`config.mk`:
```
export PLATFORM = asap7
export DESIGN_NAME = rc5_decrypt
export DESIGN_NICKNAME = d
export VERILOG_FILES = /design/src/rtl/rc5_pkg.sv /design/src/rtl/rc5_rotr.sv /design/src/rtl/rc5_decrypt.sv
export SDC_FILE = /design/constraint.sdc
export NUM_CORES = 1
export LEC_CHECK = 0
export BUFFER_PORTS_ARGS = -buffer_cell BUFx2_ASAP7_75t_R
export CAP_MARGIN = 20
export CORE_ASPECT_RATIO = 1.25
export CORE_MARGIN = 2
export CORE_UTILIZATION = 50
export CORNER = BC
export DETAILED_ROUTE_END_ITERATION = 8
export HOLD_SLACK_MARGIN = 3.0
export PLACE_DENSITY = 0.78
export SLEW_MARGIN = 20
export SYNTH_ARGS = -nofsm -noshare
export SYNTH_HDL_FRONTEND = slang
export SYNTH_HIERARCHICAL = 1
export SYNTH_MINIMUM_KEEP_SIZE = 0
export SYNTH_SLANG_ARGS = --single-unit
```
`constraint.sdc`:
```
# times in ps, capacitances in fF
create_clock -name clk -period 710 [get_ports clk]
set_input_delay 35.5 -clock clk [delete_from_list [all_inputs] [get_ports clk]]
set_output_delay 35.5 -clock clk [all_outputs]
set_load 1 [all_outputs]
```
`src/rtl/rc5_pkg.sv`:
```
// rc5_pkg: shared RC5-16 parameters, types and engine state encoding
package rc5_pkg;
  localparam int W = 16;
  localparam int LGW = 4;
  localparam int MAX_ROUNDS = 12;
  localparam int T = 2 * (MAX_ROUNDS + 1);
  localparam logic [W-1:0] P = 16'hb7e1;
  localparam logic [W-1:0] Q = 16'h9e37;
  typedef logic [W-1:0] word_t;
  typedef logic [2*W-1:0] block_t;
  typedef enum logic [1:0] {IDLE, ROUND, FINAL, DONE} state_t;
endpackage

```
`src/rtl/rc5_rotr.sv`:
```
// rc5_rotr: combinational W-bit barrel rotate-right by an LGW-bit amount
module rc5_rotr import rc5_pkg::*; (
  input  logic [W-1:0]   x,
  input  logic [LGW-1:0] n,
  output logic [W-1:0]   y
);
  // a zero amount makes the left shift W wide, which yields 0 and keeps x intact
  assign y = (x >> n) | (x << ((LGW + 1)'(W) - {1'b0, n}));
endmodule

```
`src/rtl/rc5_decrypt.sv`:
```
// rc5_decrypt: iterative RC5-16/r/16 decryption, one full round per cycle
module rc5_decrypt import rc5_pkg::*; (
  input  logic             clk,
  input  logic             rst,
  input  logic             key_ready,
  input  logic [W-1:0]     sub [0:T-1],
  input  logic [4:0]       num_rounds,
  input  logic             in_valid,
  output logic             in_ready,
  input  logic [2*W-1:0]   ct,
  output logic             out_valid,
  input  logic             out_ready,
  output logic [2*W-1:0]   pt,
  output logic             err
);
  state_t state, state_nx;
  word_t a, b, bd, ad, rb, ra, bn, an;
  logic [4:0] i;
  logic accept;
  assign accept = in_valid && in_ready;
  assign bd = b - sub[{i[3:0], 1'b1}];
  assign ad = a - sub[{i[3:0], 1'b0}];
  rc5_rotr u_rot_b (.x(bd), .n(a[LGW-1:0]), .y(rb));
  assign bn = rb ^ a;
  // A's half-round uses the freshly computed B
  rc5_rotr u_rot_a (.x(ad), .n(bn[LGW-1:0]), .y(ra));
  assign an = ra ^ bn;
  always_ff @(posedge clk) state <= rst ? IDLE : state_nx;
  always_comb begin
    state_nx = state;
    case (state)
      IDLE:  state_nx = !accept ? IDLE : num_rounds > 5'(MAX_ROUNDS) ? DONE : num_rounds == 5'd0 ? FINAL : ROUND;
      ROUND: state_nx = !key_ready ? IDLE : i == 5'd1 ? FINAL : ROUND;
      FINAL: state_nx = key_ready ? DONE : IDLE;
      DONE:  state_nx = out_ready ? IDLE : DONE;
      default: state_nx = IDLE;
    endcase
  end
  always_comb begin
    in_ready = state == IDLE && key_ready && !rst;
    out_valid = state == DONE;
  end
  always_ff @(posedge clk) begin
    if (rst) begin
      a <= '0;
      b <= '0;
      i <= '0;
      pt <= '0;
      err <= 1'b0;
    end else if (accept) begin
      a <= ct[W-1:0];
      b <= ct[2*W-1:W];
      i <= num_rounds;
      if (num_rounds > 5'(MAX_ROUNDS)) begin
        pt <= '0;
        err <= 1'b1;
      end
    end else if (state == ROUND && key_ready) begin
      a <= an;
      b <= bn;
      i <= i - 5'd1;
    end else if (state == FINAL && key_ready) begin
      pt <= {b - sub[1], a - sub[0]};
      err <= 1'b0;
    end
  end
endmodule

```
==> flow_metrics.env, run 1 <==
export IMPL_synth_seq_area_share_pct=9.74
export IMPL_cpPeakStageDelay_ps=45
export IMPL_ir_drop_mv=3.23
export IMPL_synthArstFlopShare_pct=0
export IMPL_clk_insertion_delay_late_ps=44
export IMPL_io_pin_count=493
export IMPL_final_period_utilization_pct=99.6
export IMPL_drt_pass1_iterations=4
export IMPL_number_of_global_route_vias_before_repair=18900
export IMPL_unrepaired_setup_endpoints_after_global_routing="no"
export IMPL_buffer_ports_inserted=492
export IMPL_synth_area_top_cells="OA211x2_ASAP7_75t_R, DFFHQNx1_ASAP7_75t_R, NAND2x1_ASAP7_75t_R"
export IMPL_routed_wire_length_per_instance_um=3.10
export IMPL_capture_instance_of_the_worst_register_to_register_path="a[2]$_SDFFE_PP0P_"
export IMPL_synth_largest_area_cell="OA211x2_ASAP7_75t_R"
export IMPL_cts_path_max_buffers=2
export IMPL_worst_slew_margin_rel_pct=29.6
export IMPL_die_area_um2=614
export IMPL_worst_path_stages=25
export IMPL_fp_row_count=85
export IMPL_grt_ovfl_total=0
export IMPL_netlist_instances=2052
export IMPL_yosysUniqueCellTypes=46
export IMPL_critical_path_slowest_cell="DFFHQNx2_ASAP7_75t_R"
export IMPL_grt_start_max_net_pins=55
export IMPL_cts_buffers=9
export IMPL_hold_crit_endpoint="i[2]$_SDFFE_PP0P_"
export IMPL_die_w_um=22.6
export IMPL_r2r_worst_path_cells=25
export IMPL_m3RoutedLength_um=3700
export IMPL_status="complete, no violations"
export IMPL_cp_buffers_inverters=3
export IMPL_track_usage_pct=15.0
export IMPL_finalHoldViolations=0
export IMPL_min_from="num_rounds[2]"
export IMPL_route_detailed_drc=0
export IMPL_postCtsHoldBufs=0
export IMPL_placedCellCount=2588
export IMPL_clock_fmax_ghz=1.41
export IMPL_report_power_total_mw=1.68
export IMPL_r2r_slack_ps=3
export IMPL_clk_pin_slew_ps=16
export IMPL_worstSetupEndpointType="register"
export IMPL_floorplan_die_height_um=27.2
export IMPL_detailroute_via_count=21200
export IMPL_startpoint_class_of_the_critical_path="register"
export IMPL_crit_required_ps=740
export IMPL_m4_length_um=1440
export IMPL_setup_worst_path_class="reg2reg"
export IMPL_synth_flop_cell="DFFHQNx1_ASAP7_75t_R"
export IMPL_gp_congestion=0.673
export IMPL_final_period_minus_worst_setup_slack_ps=707
export IMPL_fin_nets=2893
export IMPL_synth_largest_type_area_fraction_pct=13.1
export IMPL_clock_tree_sinks=72
export IMPL_synth_avg_cell_area_um2=0.105
export IMPL_final_cells=2604
export IMPL_drt_total_wl_um=8060
export IMPL_ctsResizeCount=0
export IMPL_drtIter0Drc=650
export IMPL_worst_clock_skew_ps=3.69
export IMPL_post_synth_instance_area_um2=215
export IMPL_drt_m2_wl_um=2260
export IMPL_hp_class="in2reg"
export IMPL_path_common_cell="OA211x2_ASAP7_75t_R"
export IMPL_timing_critical_path_fanout_max=33
export IMPL_maxSlewViolCount=0
export IMPL_drt_vias_per_instance=8.15
export IMPL_pin_slew_with_the_least_headroom_to_its_limit_ps=225
export IMPL_share_of_the_core_filled_with_cells_in_the_final_layout_pct=59.2
export IMPL_max_cap_violations=0
export IMPL_post_synthesis_register_bit_count=72
export IMPL_start_util_pct=50.8
export IMPL_endpoint_arrival_time_on_the_critical_path_ps=738
export IMPL_syn2layout_area_growth_pct=16.5
export IMPL_dp_hpwl_um=6990
export IMPL_post_cts_setup_buffer_count=0
export IMPL_cts_root_buf="BUFx8_ASAP7_75t_R"
export IMPL_dp_slack_ps=28.0
export IMPL_postSynthNetCount=2516
export IMPL_pwrdens_mw_per_mm2=6710
export IMPL_wire_length_of_the_first_global_routing_pass_um=11300
export IMPL_crit_reg2reg_launch="i[0]$_SDFFE_PP0P_"
export IMPL_timing_critical_path_max_delay_family="compound AO/OA/AOI/OAI gates"
export IMPL_num_antenna_cells=0
export IMPL_hold_path_depth=3
export IMPL_total_leakage_power_nw=174
export IMPL_core_area_um2=424
export IMPL_yosysWarningCount=34
export IMPL_tritoncts_clock_tree="done"
export IMPL_layout_drive_gt1_share_pct=53.1
export IMPL_final_setup_worst_slack_ps=2.94
export IMPL_fin_tns_setup_ps=0
export IMPL_nFillCells=2453
export IMPL_setup_violations=0
export IMPL_cts_htree_levels=3
export IMPL_detail_route_antenna_nets=0
## per-stage QoR
step / cell area (um^2) / hold WS (ps)
5_1_grt: 251 / 14.8
2_1_floorplan: 215 / 34.3
6_report: 251 / 15.3
3_3_place_gp: 248 / 35.2
4_1_cts: 251 / 13.9
3_5_place_dp: 248 / 35.5
## area by class of cell
cell class / instances / area, um^2 / area share [%]
clock buffer: 10 / 2.01 / 0.802
clock inverter: 6 / 1.28 / 0.511
inverter: 273 / 12.1 / 4.81
multi-input combinational: 1536 / 169 / 67.3
sequential: 72 / 21.1 / 8.39
tap: 170 / 4.96 / 1.98
timing repair buffer: 537 / 40.8 / 16.3
## worst max-delay path by stage
stage | endpoint | startpoint
after floorplan | a[15]$_SDFFE_PP0P_ | i[1]$_SDFFE_PP0P_
after global routing | a[14]$_SDFFE_PP0P_ | i[0]$_SDFFE_PP0P_
after detailed placement | a[15]$_SDFFE_PP0P_ | i[0]$_SDFFE_PP0P_
after CTS | a[2]$_SDFFE_PP0P_ | i[0]$_SDFFE_PP0P_
final | a[2]$_SDFFE_PP0P_ | i[0]$_SDFFE_PP0P_
after global placement | a[15]$_SDFFE_PP0P_ | i[0]$_SDFFE_PP0P_
## cells in the mapped netlist, drive strengths merged, types with 7 or more instances
cell and number:
OA31 12, AO21 139, INV 273, OR4 16, OA211 242, OAI22 16
XNOR2 104, OR2 57, XOR2 24, AO221 27, OR3 115, OA21 91
AO211 10, AOI21 47, AND3 48, OA33 9, BUF 171, AND4 12
OAI21 47, NAND2 235, NOR2 44, MAJ 46, AND2 115, AO32 20
NAND3 7, DFFHQN 72, OA22 8
## power breakdown
| group | internal [mW] | total (mW) | switching (mW) |
|---|---|---|---|
| Combinational | 0.729 | 1.34 | 0.613 |
| Clock | 0.0835 | 0.157 | 0.0733 |
| Sequential | 0.165 | 0.185 | 0.0203 |
| Total | 0.977 | 1.68 | 0.707 |
## routing by layer
metal | global-route usage [%] | up-vias | share of wire (%)
M4 | 9.97 | 373 | 18
M3 | 29.7 | 1946 | 46
M2 | 26.8 | 11000 | 28
M6 | 0.0302 | 2 | 0.025
M1 | - | 7911 | -
M7 | 0.0274 | - | 0.012
M5 | 7.37 | 9 | 8.1
## layout by cell type (no fill, tap or decap), types with 48 or more instances in the layout
cell type / synthesis / routed
OA21x2_ASAP7_75t_R: 91 / 91
XNOR2x2_ASAP7_75t_R: 104 / 104
INVx1_ASAP7_75t_R: 267 / 267
AND2x2_ASAP7_75t_R: 114 / 114
OA211x2_ASAP7_75t_R: 242 / 242
NAND2x1_ASAP7_75t_R: 235 / 235
AO21x1_ASAP7_75t_R: 139 / 139
OR3x1_ASAP7_75t_R: 115 / 115
DFFHQNx1_ASAP7_75t_R: 72 / 69
OR2x2_ASAP7_75t_R: 57 / 57
AND3x1_ASAP7_75t_R: 48 / 48
BUFx2_ASAP7_75t_R: 142 / 492
## worst reg2reg max path, stage delays in order (launching register included)
cell and delay [ps]:
DFFHQNx2_ASAP7_75t_R 45, BUFx3_ASAP7_75t_R 27, BUFx6f_ASAP7_75t_R 25, OA211x2_ASAP7_75t_R 51
OA33x2_ASAP7_75t_R 31, OA211x2_ASAP7_75t_R 36, OR4x1_ASAP7_75t_R 27, OA211x2_ASAP7_75t_R 29
AO31x2_ASAP7_75t_R 16, AND5x1_ASAP7_75t_R 24, OR5x1_ASAP7_75t_R 34, OA211x2_ASAP7_75t_R 28
OR2x2_ASAP7_75t_R 18, OA211x2_ASAP7_75t_R 28, OA31x2_ASAP7_75t_R 19, OR3x1_ASAP7_75t_R 22
OA21x2_ASAP7_75t_R 14, XNOR2x2_ASAP7_75t_R 32, INVx2_ASAP7_75t_R 26, OA211x2_ASAP7_75t_R 39
AO21x1_ASAP7_75t_R 24, OA211x2_ASAP7_75t_R 29, AOI21x1_ASAP7_75t_R 11, XNOR2x2_ASAP7_75t_R 26
AO221x1_ASAP7_75t_R 23, AOI21x1_ASAP7_75t_R 11
## sequential cells by signal, summed over array words and instances (netlist names)
signal  count
err         1
i           5
a          16
pt         32
b          16
state       2
## cell families (layout without fill, tap and decap cells)
logic type                 count (synthesis)  after routing  synth area share (%)
adders and majority gates                 52             52                  3.37
AOI/OAI and AO/OA                        701            701                  38.3
DFF                                       72             72                  9.74
and+or+nand+nor                          655            655                  27.2
buffers and inverters                    444            826                  11.9
xor gates and xnor gates                 128            128                  9.53
No activity file was read; power rests on OpenSTA's default activity.
==> run 2, diff against run 1 <==
Settings changed: RECOVER_POWER from default to 100.
==> flow_metrics.env, run 2 (synthesis results as in run 1) <==
export IMPL_critical_path_slowest_cell="DFFHQNx2_ASAP7_75t_R"
export IMPL_ctsResizeCount=0
export IMPL_final_setup_worst_slack_ps=2.54
export IMPL_fp_row_count=85
export IMPL_top_layer_used="M7"
export IMPL_hold_path_depth=3
export IMPL_min_from="num_rounds[2]"
export IMPL_finish_instance_area_um2=251
export IMPL_m3RoutedLength_um=3700
export IMPL_capture_instance_of_the_worst_register_to_register_path="a[2]$_SDFFE_PP0P_"
export IMPL_crit_required_ps=741
export IMPL_ir_drop_mv=3.23
export IMPL_final_period_minus_worst_setup_slack_ps=707
export IMPL_setup_violations=0
export IMPL_clk_pin_slew_ps=16
export IMPL_setup_worst_path_class="reg2reg"
export IMPL_worst_clock_skew_ps=3.73
export IMPL_timing_critical_path_fanout_max=33
export IMPL_tritoncts_clock_tree="done"
export IMPL_layout_drive_gt1_share_pct=53.1
export IMPL_fin_tns_setup_ps=0
export IMPL_dp_slack_ps=28.0
export IMPL_detailroute_via_count=21100
export IMPL_floorplan_die_height_um=27.2
export IMPL_clock_tree_sinks=72
export IMPL_final_cell_mix="BUFx2_ASAP7_75t_R, INVx1_ASAP7_75t_R, OA211x2_ASAP7_75t_R, NAND2x1_ASAP7_75t_R, AO21x1_ASAP7_75t_R"
export IMPL_start_util_pct=50.8
export IMPL_syn2layout_area_growth_pct=16.4
export IMPL_postCtsHoldBufs=0
export IMPL_worst_slew_margin_rel_pct=30.0
export IMPL_detail_route_antenna_nets=0
export IMPL_io_pin_count=493
export IMPL_path_common_cell="OA211x2_ASAP7_75t_R"
export IMPL_cts_root_buf="BUFx8_ASAP7_75t_R"
export IMPL_drt_total_wl_um=8070
export IMPL_maxSlewViolCount=0
export IMPL_placedInstanceArea_um2=248
export IMPL_total_leakage_power_nw=174
export IMPL_drtIter0Drc=697
export IMPL_core_area_um2=424
export IMPL_cpPeakStageDelay_ps=45
export IMPL_largest_register="pt"
export IMPL_wire_length_of_the_first_global_routing_pass_um=11300
export IMPL_drt_m2_wl_um=2250
export IMPL_r2r_worst_path_cells=25
export IMPL_drt_vias_per_instance=8.11
export IMPL_clk_insertion_delay_late_ps=44
export IMPL_dp_hpwl_um=6990
export IMPL_route_detailed_drc=0
export IMPL_m4_length_um=1460
export IMPL_max_cap_violations=0
export IMPL_die_area_um2=614
export IMPL_track_usage_pct=15.0
export IMPL_status="complete, no violations"
export IMPL_hold_crit_endpoint="i[2]$_SDFFE_PP0P_"
export IMPL_biggestRegsByFlops="pt x32, a x16, b x16"
export IMPL_drt_pass1_iterations=4
export IMPL_endpoint_arrival_time_on_the_critical_path_ps=738
export IMPL_share_of_the_core_filled_with_cells_in_the_final_layout_pct=59.2
export IMPL_clock_fmax_ghz=1.41
export IMPL_finalHoldViolations=0
export IMPL_hp_class="in2reg"
export IMPL_r2r_slack_ps=3
export IMPL_cts_buffers=9
export IMPL_fin_nets=2893
export IMPL_crit_reg2reg_launch="i[0]$_SDFFE_PP0P_"
export IMPL_num_antenna_cells=0
export IMPL_layout_cells_most_common="BUFx2_ASAP7_75t_R"
export IMPL_unrepaired_setup_endpoints_after_global_routing="no"
export IMPL_routed_wire_length_per_instance_um=3.10
export IMPL_number_of_global_route_vias_before_repair=18900
export IMPL_grt_ovfl_total=0
export IMPL_post_cts_setup_buffer_count=0
export IMPL_pin_slew_with_the_least_headroom_to_its_limit_ps=224
export IMPL_worstSetupEndpointType="register"
export IMPL_largest_register_ff_count=32
export IMPL_startpoint_class_of_the_critical_path="register"
export IMPL_die_w_um=22.6
export IMPL_buffer_ports_inserted=492
export IMPL_gp_congestion=0.673
export IMPL_cts_htree_levels=3
export IMPL_grt_start_max_net_pins=55
export IMPL_worst_hold_slack_ps=15.1
export IMPL_pwrdens_mw_per_mm2=6710
export IMPL_cts_path_max_buffers=2
export IMPL_final_period_utilization_pct=99.6
[run 2: cell count changes in the layout (fill, tap and decap cells not counted)]
cell,previous run,this run
BUFx2_ASAP7_75t_R,492,494
BUFx3_ASAP7_75t_R,28,26
[run 2: stage by stage]
step                      instances  power, mW
after global placement         2588       1.50
after floorplan                2052       1.36
after CTS                      2604       1.67
after detailed placement       2588       1.51
after global routing           2604       1.72
final                          2604       1.68
[run 2: layout make-up]
| cell class | count | area (um^2) |
|---|---|---|
| fill | 2453 | 173 |
| multi-input combinational | 1536 | 169 |
| timing repair buffer | 537 | 40.8 |
| sequential | 72 | 21.1 |
| inverter | 273 | 12.1 |
| tap | 170 | 4.96 |
| clock buffer | 10 | 2.01 |
| clock inverter | 6 | 1.28 |
[run 2: worst max-delay path, delay by kind of cell (launching register included)]
kind | cells | cell delay, ps
compound gates | 15 | 373
simple gates | 5 | 123
buf+inv | 3 | 76
xor+xnor | 2 | 58
flops | 1 | 45
[run 2: power by group]
| group | total [mW] | switching [mW] | internal [mW] |
|---|---|---|---|
| Clock | 0.157 | 0.0733 | 0.0835 |
| Combinational | 1.34 | 0.614 | 0.728 |
| Sequential | 0.185 | 0.0203 | 0.165 |
| Total | 1.68 | 0.707 | 0.977 |
[run 2: routing by layer]
| layer | vias to the layer above | track usage [%] |
|---|---|---|
| M7 | - | 0.0274 |
| M6 | 4 | 0.0302 |
| M5 | 11 | 7.37 |
| M4 | 369 | 9.97 |
| M3 | 1907 | 29.7 |
| M2 | 10900 | 26.8 |
| M1 | 7910 | - |
[run 2: how the worst max path moves through the flow]
| stage | end | startpoint | slack, ps | depth (start not counted) |
|---|---|---|---|---|
| after floorplan | a[15]$_SDFFE_PP0P_ | i[1]$_SDFFE_PP0P_ | 68 | 31 |
| after global placement | a[15]$_SDFFE_PP0P_ | i[0]$_SDFFE_PP0P_ | 34 | 25 |
| after detailed placement | a[15]$_SDFFE_PP0P_ | i[0]$_SDFFE_PP0P_ | 28 | 25 |
| after CTS | a[2]$_SDFFE_PP0P_ | i[0]$_SDFFE_PP0P_ | 26 | 25 |
| after global routing | a[14]$_SDFFE_PP0P_ | i[0]$_SDFFE_PP0P_ | 1 | 28 |
| final | a[2]$_SDFFE_PP0P_ | i[0]$_SDFFE_PP0P_ | 3 | 25 |
==> run 3, diff against run 2 <==
Settings changed: PLACE_DENSITY 0.78 to 0.81.
==> flow_metrics.env, run 3 (synthesis results as in run 1) <==
export IMPL_critical_path_slowest_cell="DFFHQNx2_ASAP7_75t_R"
export IMPL_largest_register="pt"
export IMPL_detail_route_antenna_nets=0
export IMPL_largest_register_ff_count=32
export IMPL_core_area_um2=424
export IMPL_grt_start_max_net_pins=61
export IMPL_start_util_pct=50.8
export IMPL_ir_drop_mv=2.89
export IMPL_nFillCells=2297
export IMPL_regArea_um2=21.1
export IMPL_startpoint_class_of_the_critical_path="register"
export IMPL_cts_root_buf="BUFx8_ASAP7_75t_R"
export IMPL_postCtsHoldBufs=0
export IMPL_tritoncts_clock_tree="done"
export IMPL_capture_instance_of_the_worst_register_to_register_path="a[14]$_SDFFE_PP0P_"
export IMPL_report_power_total_mw=1.67
export IMPL_io_pin_count=493
export IMPL_buffer_ports_inserted=492
export IMPL_gp_congestion=0.658
export IMPL_worstSetupEndpointType="register"
export IMPL_multi_input_comb_area_um2=169
export IMPL_wire_length_of_the_first_global_routing_pass_um=11200
export IMPL_r2r_worst_path_cells=27
export IMPL_route_detailed_drc=0
export IMPL_cts_htree_levels=3
export IMPL_routed_wire_length_per_instance_um=3.04
export IMPL_dp_hpwl_um=6870
export IMPL_clk_pin_slew_ps=14
export IMPL_hold_crit_endpoint="state[0]$_SDFF_PP0_"
export IMPL_timing_critical_path_fanout_max=48
export IMPL_clock_fmax_ghz=1.42
export IMPL_setup_violations=0
export IMPL_crit_required_ps=739
export IMPL_cts_buffers=9
export IMPL_finalHoldViolations=0
export IMPL_final_period_minus_worst_setup_slack_ps=704
export IMPL_status="complete, no violations"
export IMPL_share_of_the_core_filled_with_cells_in_the_final_layout_pct=59.0
export IMPL_drtIter0Drc=597
export IMPL_final_cell_mix="BUFx2_ASAP7_75t_R, INVx1_ASAP7_75t_R, OA211x2_ASAP7_75t_R, NAND2x1_ASAP7_75t_R, AO21x1_ASAP7_75t_R"
export IMPL_clk_insertion_delay_late_ps=42
export IMPL_track_usage_pct=14.7
export IMPL_min_from="out_ready"
export IMPL_syn2layout_area_growth_pct=16.0
export IMPL_floorplan_die_height_um=27.2
export IMPL_r2r_slack_ps=6
export IMPL_layout_drive_gt1_share_pct=53.1
export IMPL_drt_pass1_iterations=6
export IMPL_cts_path_max_buffers=2
export IMPL_grt_ovfl_total=0
export IMPL_num_antenna_cells=0
export IMPL_pin_slew_with_the_least_headroom_to_its_limit_ps=171
export IMPL_fin_nets=2892
export IMPL_max_cap_violations=0
export IMPL_setup_worst_path_class="reg2reg"
export IMPL_biggestRegsByFlops="pt x32, a x16, b x16"
export IMPL_cpPeakStageDelay_ps=46
export IMPL_worst_clock_skew_ps=2.68
export IMPL_die_w_um=22.6
export IMPL_fin_tns_setup_ps=0
export IMPL_maxSlewViolCount=0
export IMPL_detailroute_via_count=21300
export IMPL_hold_path_depth=4
export IMPL_endpoint_arrival_time_on_the_critical_path_ps=733
export IMPL_total_leakage_power_nw=174
export IMPL_die_area_um2=614
export IMPL_hp_class="in2reg"
export IMPL_unrepaired_setup_endpoints_after_global_routing="no"
export IMPL_drt_vias_per_instance=8.18
export IMPL_drt_total_wl_um=7920
export IMPL_final_period_utilization_pct=99.2
export IMPL_pwrdens_mw_per_mm2=6670
export IMPL_crit_reg2reg_launch="i[0]$_SDFFE_PP0P_"
export IMPL_clock_tree_sinks=72
export IMPL_worst_hold_slack_ps=17.4
export IMPL_fp_row_count=85
export IMPL_number_of_global_route_vias_before_repair=19200
export IMPL_layout_cells_most_common="BUFx2_ASAP7_75t_R"
export IMPL_worst_slew_margin_rel_pct=46.4
==> run 3: metrics by stage <==
stage | worst slack, ps | cells | instance area [um^2]
after floorplan | 68.4 | 2052 | 215
after global placement | 31.7 | 2587 | 247
after detailed placement | 24.0 | 2587 | 247
after CTS | 20.1 | 2603 | 250
after global routing | 0.185 | 2603 | 250
final | 5.93 | 2603 | 250
==> run 3: worst max path at each step <==
stage	end	cells after the start	from	slack (ps)
floorplan	a[15]$_SDFFE_PP0P_	31	i[1]$_SDFFE_PP0P_	68
global placement	a[14]$_SDFFE_PP0P_	28	i[0]$_SDFFE_PP0P_	32
detailed placement	a[14]$_SDFFE_PP0P_	27	i[0]$_SDFFE_PP0P_	24
CTS	a[14]$_SDFFE_PP0P_	27	i[0]$_SDFFE_PP0P_	20
global route	a[14]$_SDFFE_PP0P_	27	i[0]$_SDFFE_PP0P_	0.2
finish	a[14]$_SDFFE_PP0P_	27	i[0]$_SDFFE_PP0P_	6
==> run 3: layout make-up <==
class,count,share of cell area [%]
Clock buffer,10,0.723
Clock inverter,6,0.332
Inverter,273,4.83
Multi-Input combinational cell,1536,67.5
Sequential cell,72,8.42
Tap cell,170,1.98
Timing Repair Buffer,536,16.2
==> run 3: worst max-delay path, delay by kind of cell, from the launching register on <==
| family | cells | cell delay [ps] |
|---|---|---|
| AOI/OAI and AO/OA | 15 | 327 |
| buffers and inverters | 5 | 127 |
| and+or+nand+nor | 4 | 73 |
| xor gates and xnor gates | 3 | 71 |
| DFF | 1 | 46 |
==> run 3: what timing repair did <==
item / 4_1_cts / 5_1_grt
gates resized for setup: 0 / 4
setup endpoints to repair: 0 / 12
setup buffers: 0 / 0
==> run 3: power breakdown <==
| group | switching (mW) | internal (mW) | total [mW] |
|---|---|---|---|
| Combinational | 0.612 | 0.727 | 1.34 |
| Sequential | 0.0201 | 0.165 | 0.185 |
| Clock | 0.0689 | 0.0736 | 0.142 |
| Total | 0.701 | 0.966 | 1.67 |
==> run 3: layer usage <==
layer / GRT usage (%) / routed length (um) / up-vias
M7: 0.283 / 17 / -
M6: 0.0101 / 0 / 4
M5: 8.17 / 789 / 8
M4: 8.48 / 1300 / 431
M3: 29.2 / 3600 / 1973
M2: 26.2 / 2210 / 11000
M1: - / - / 7908
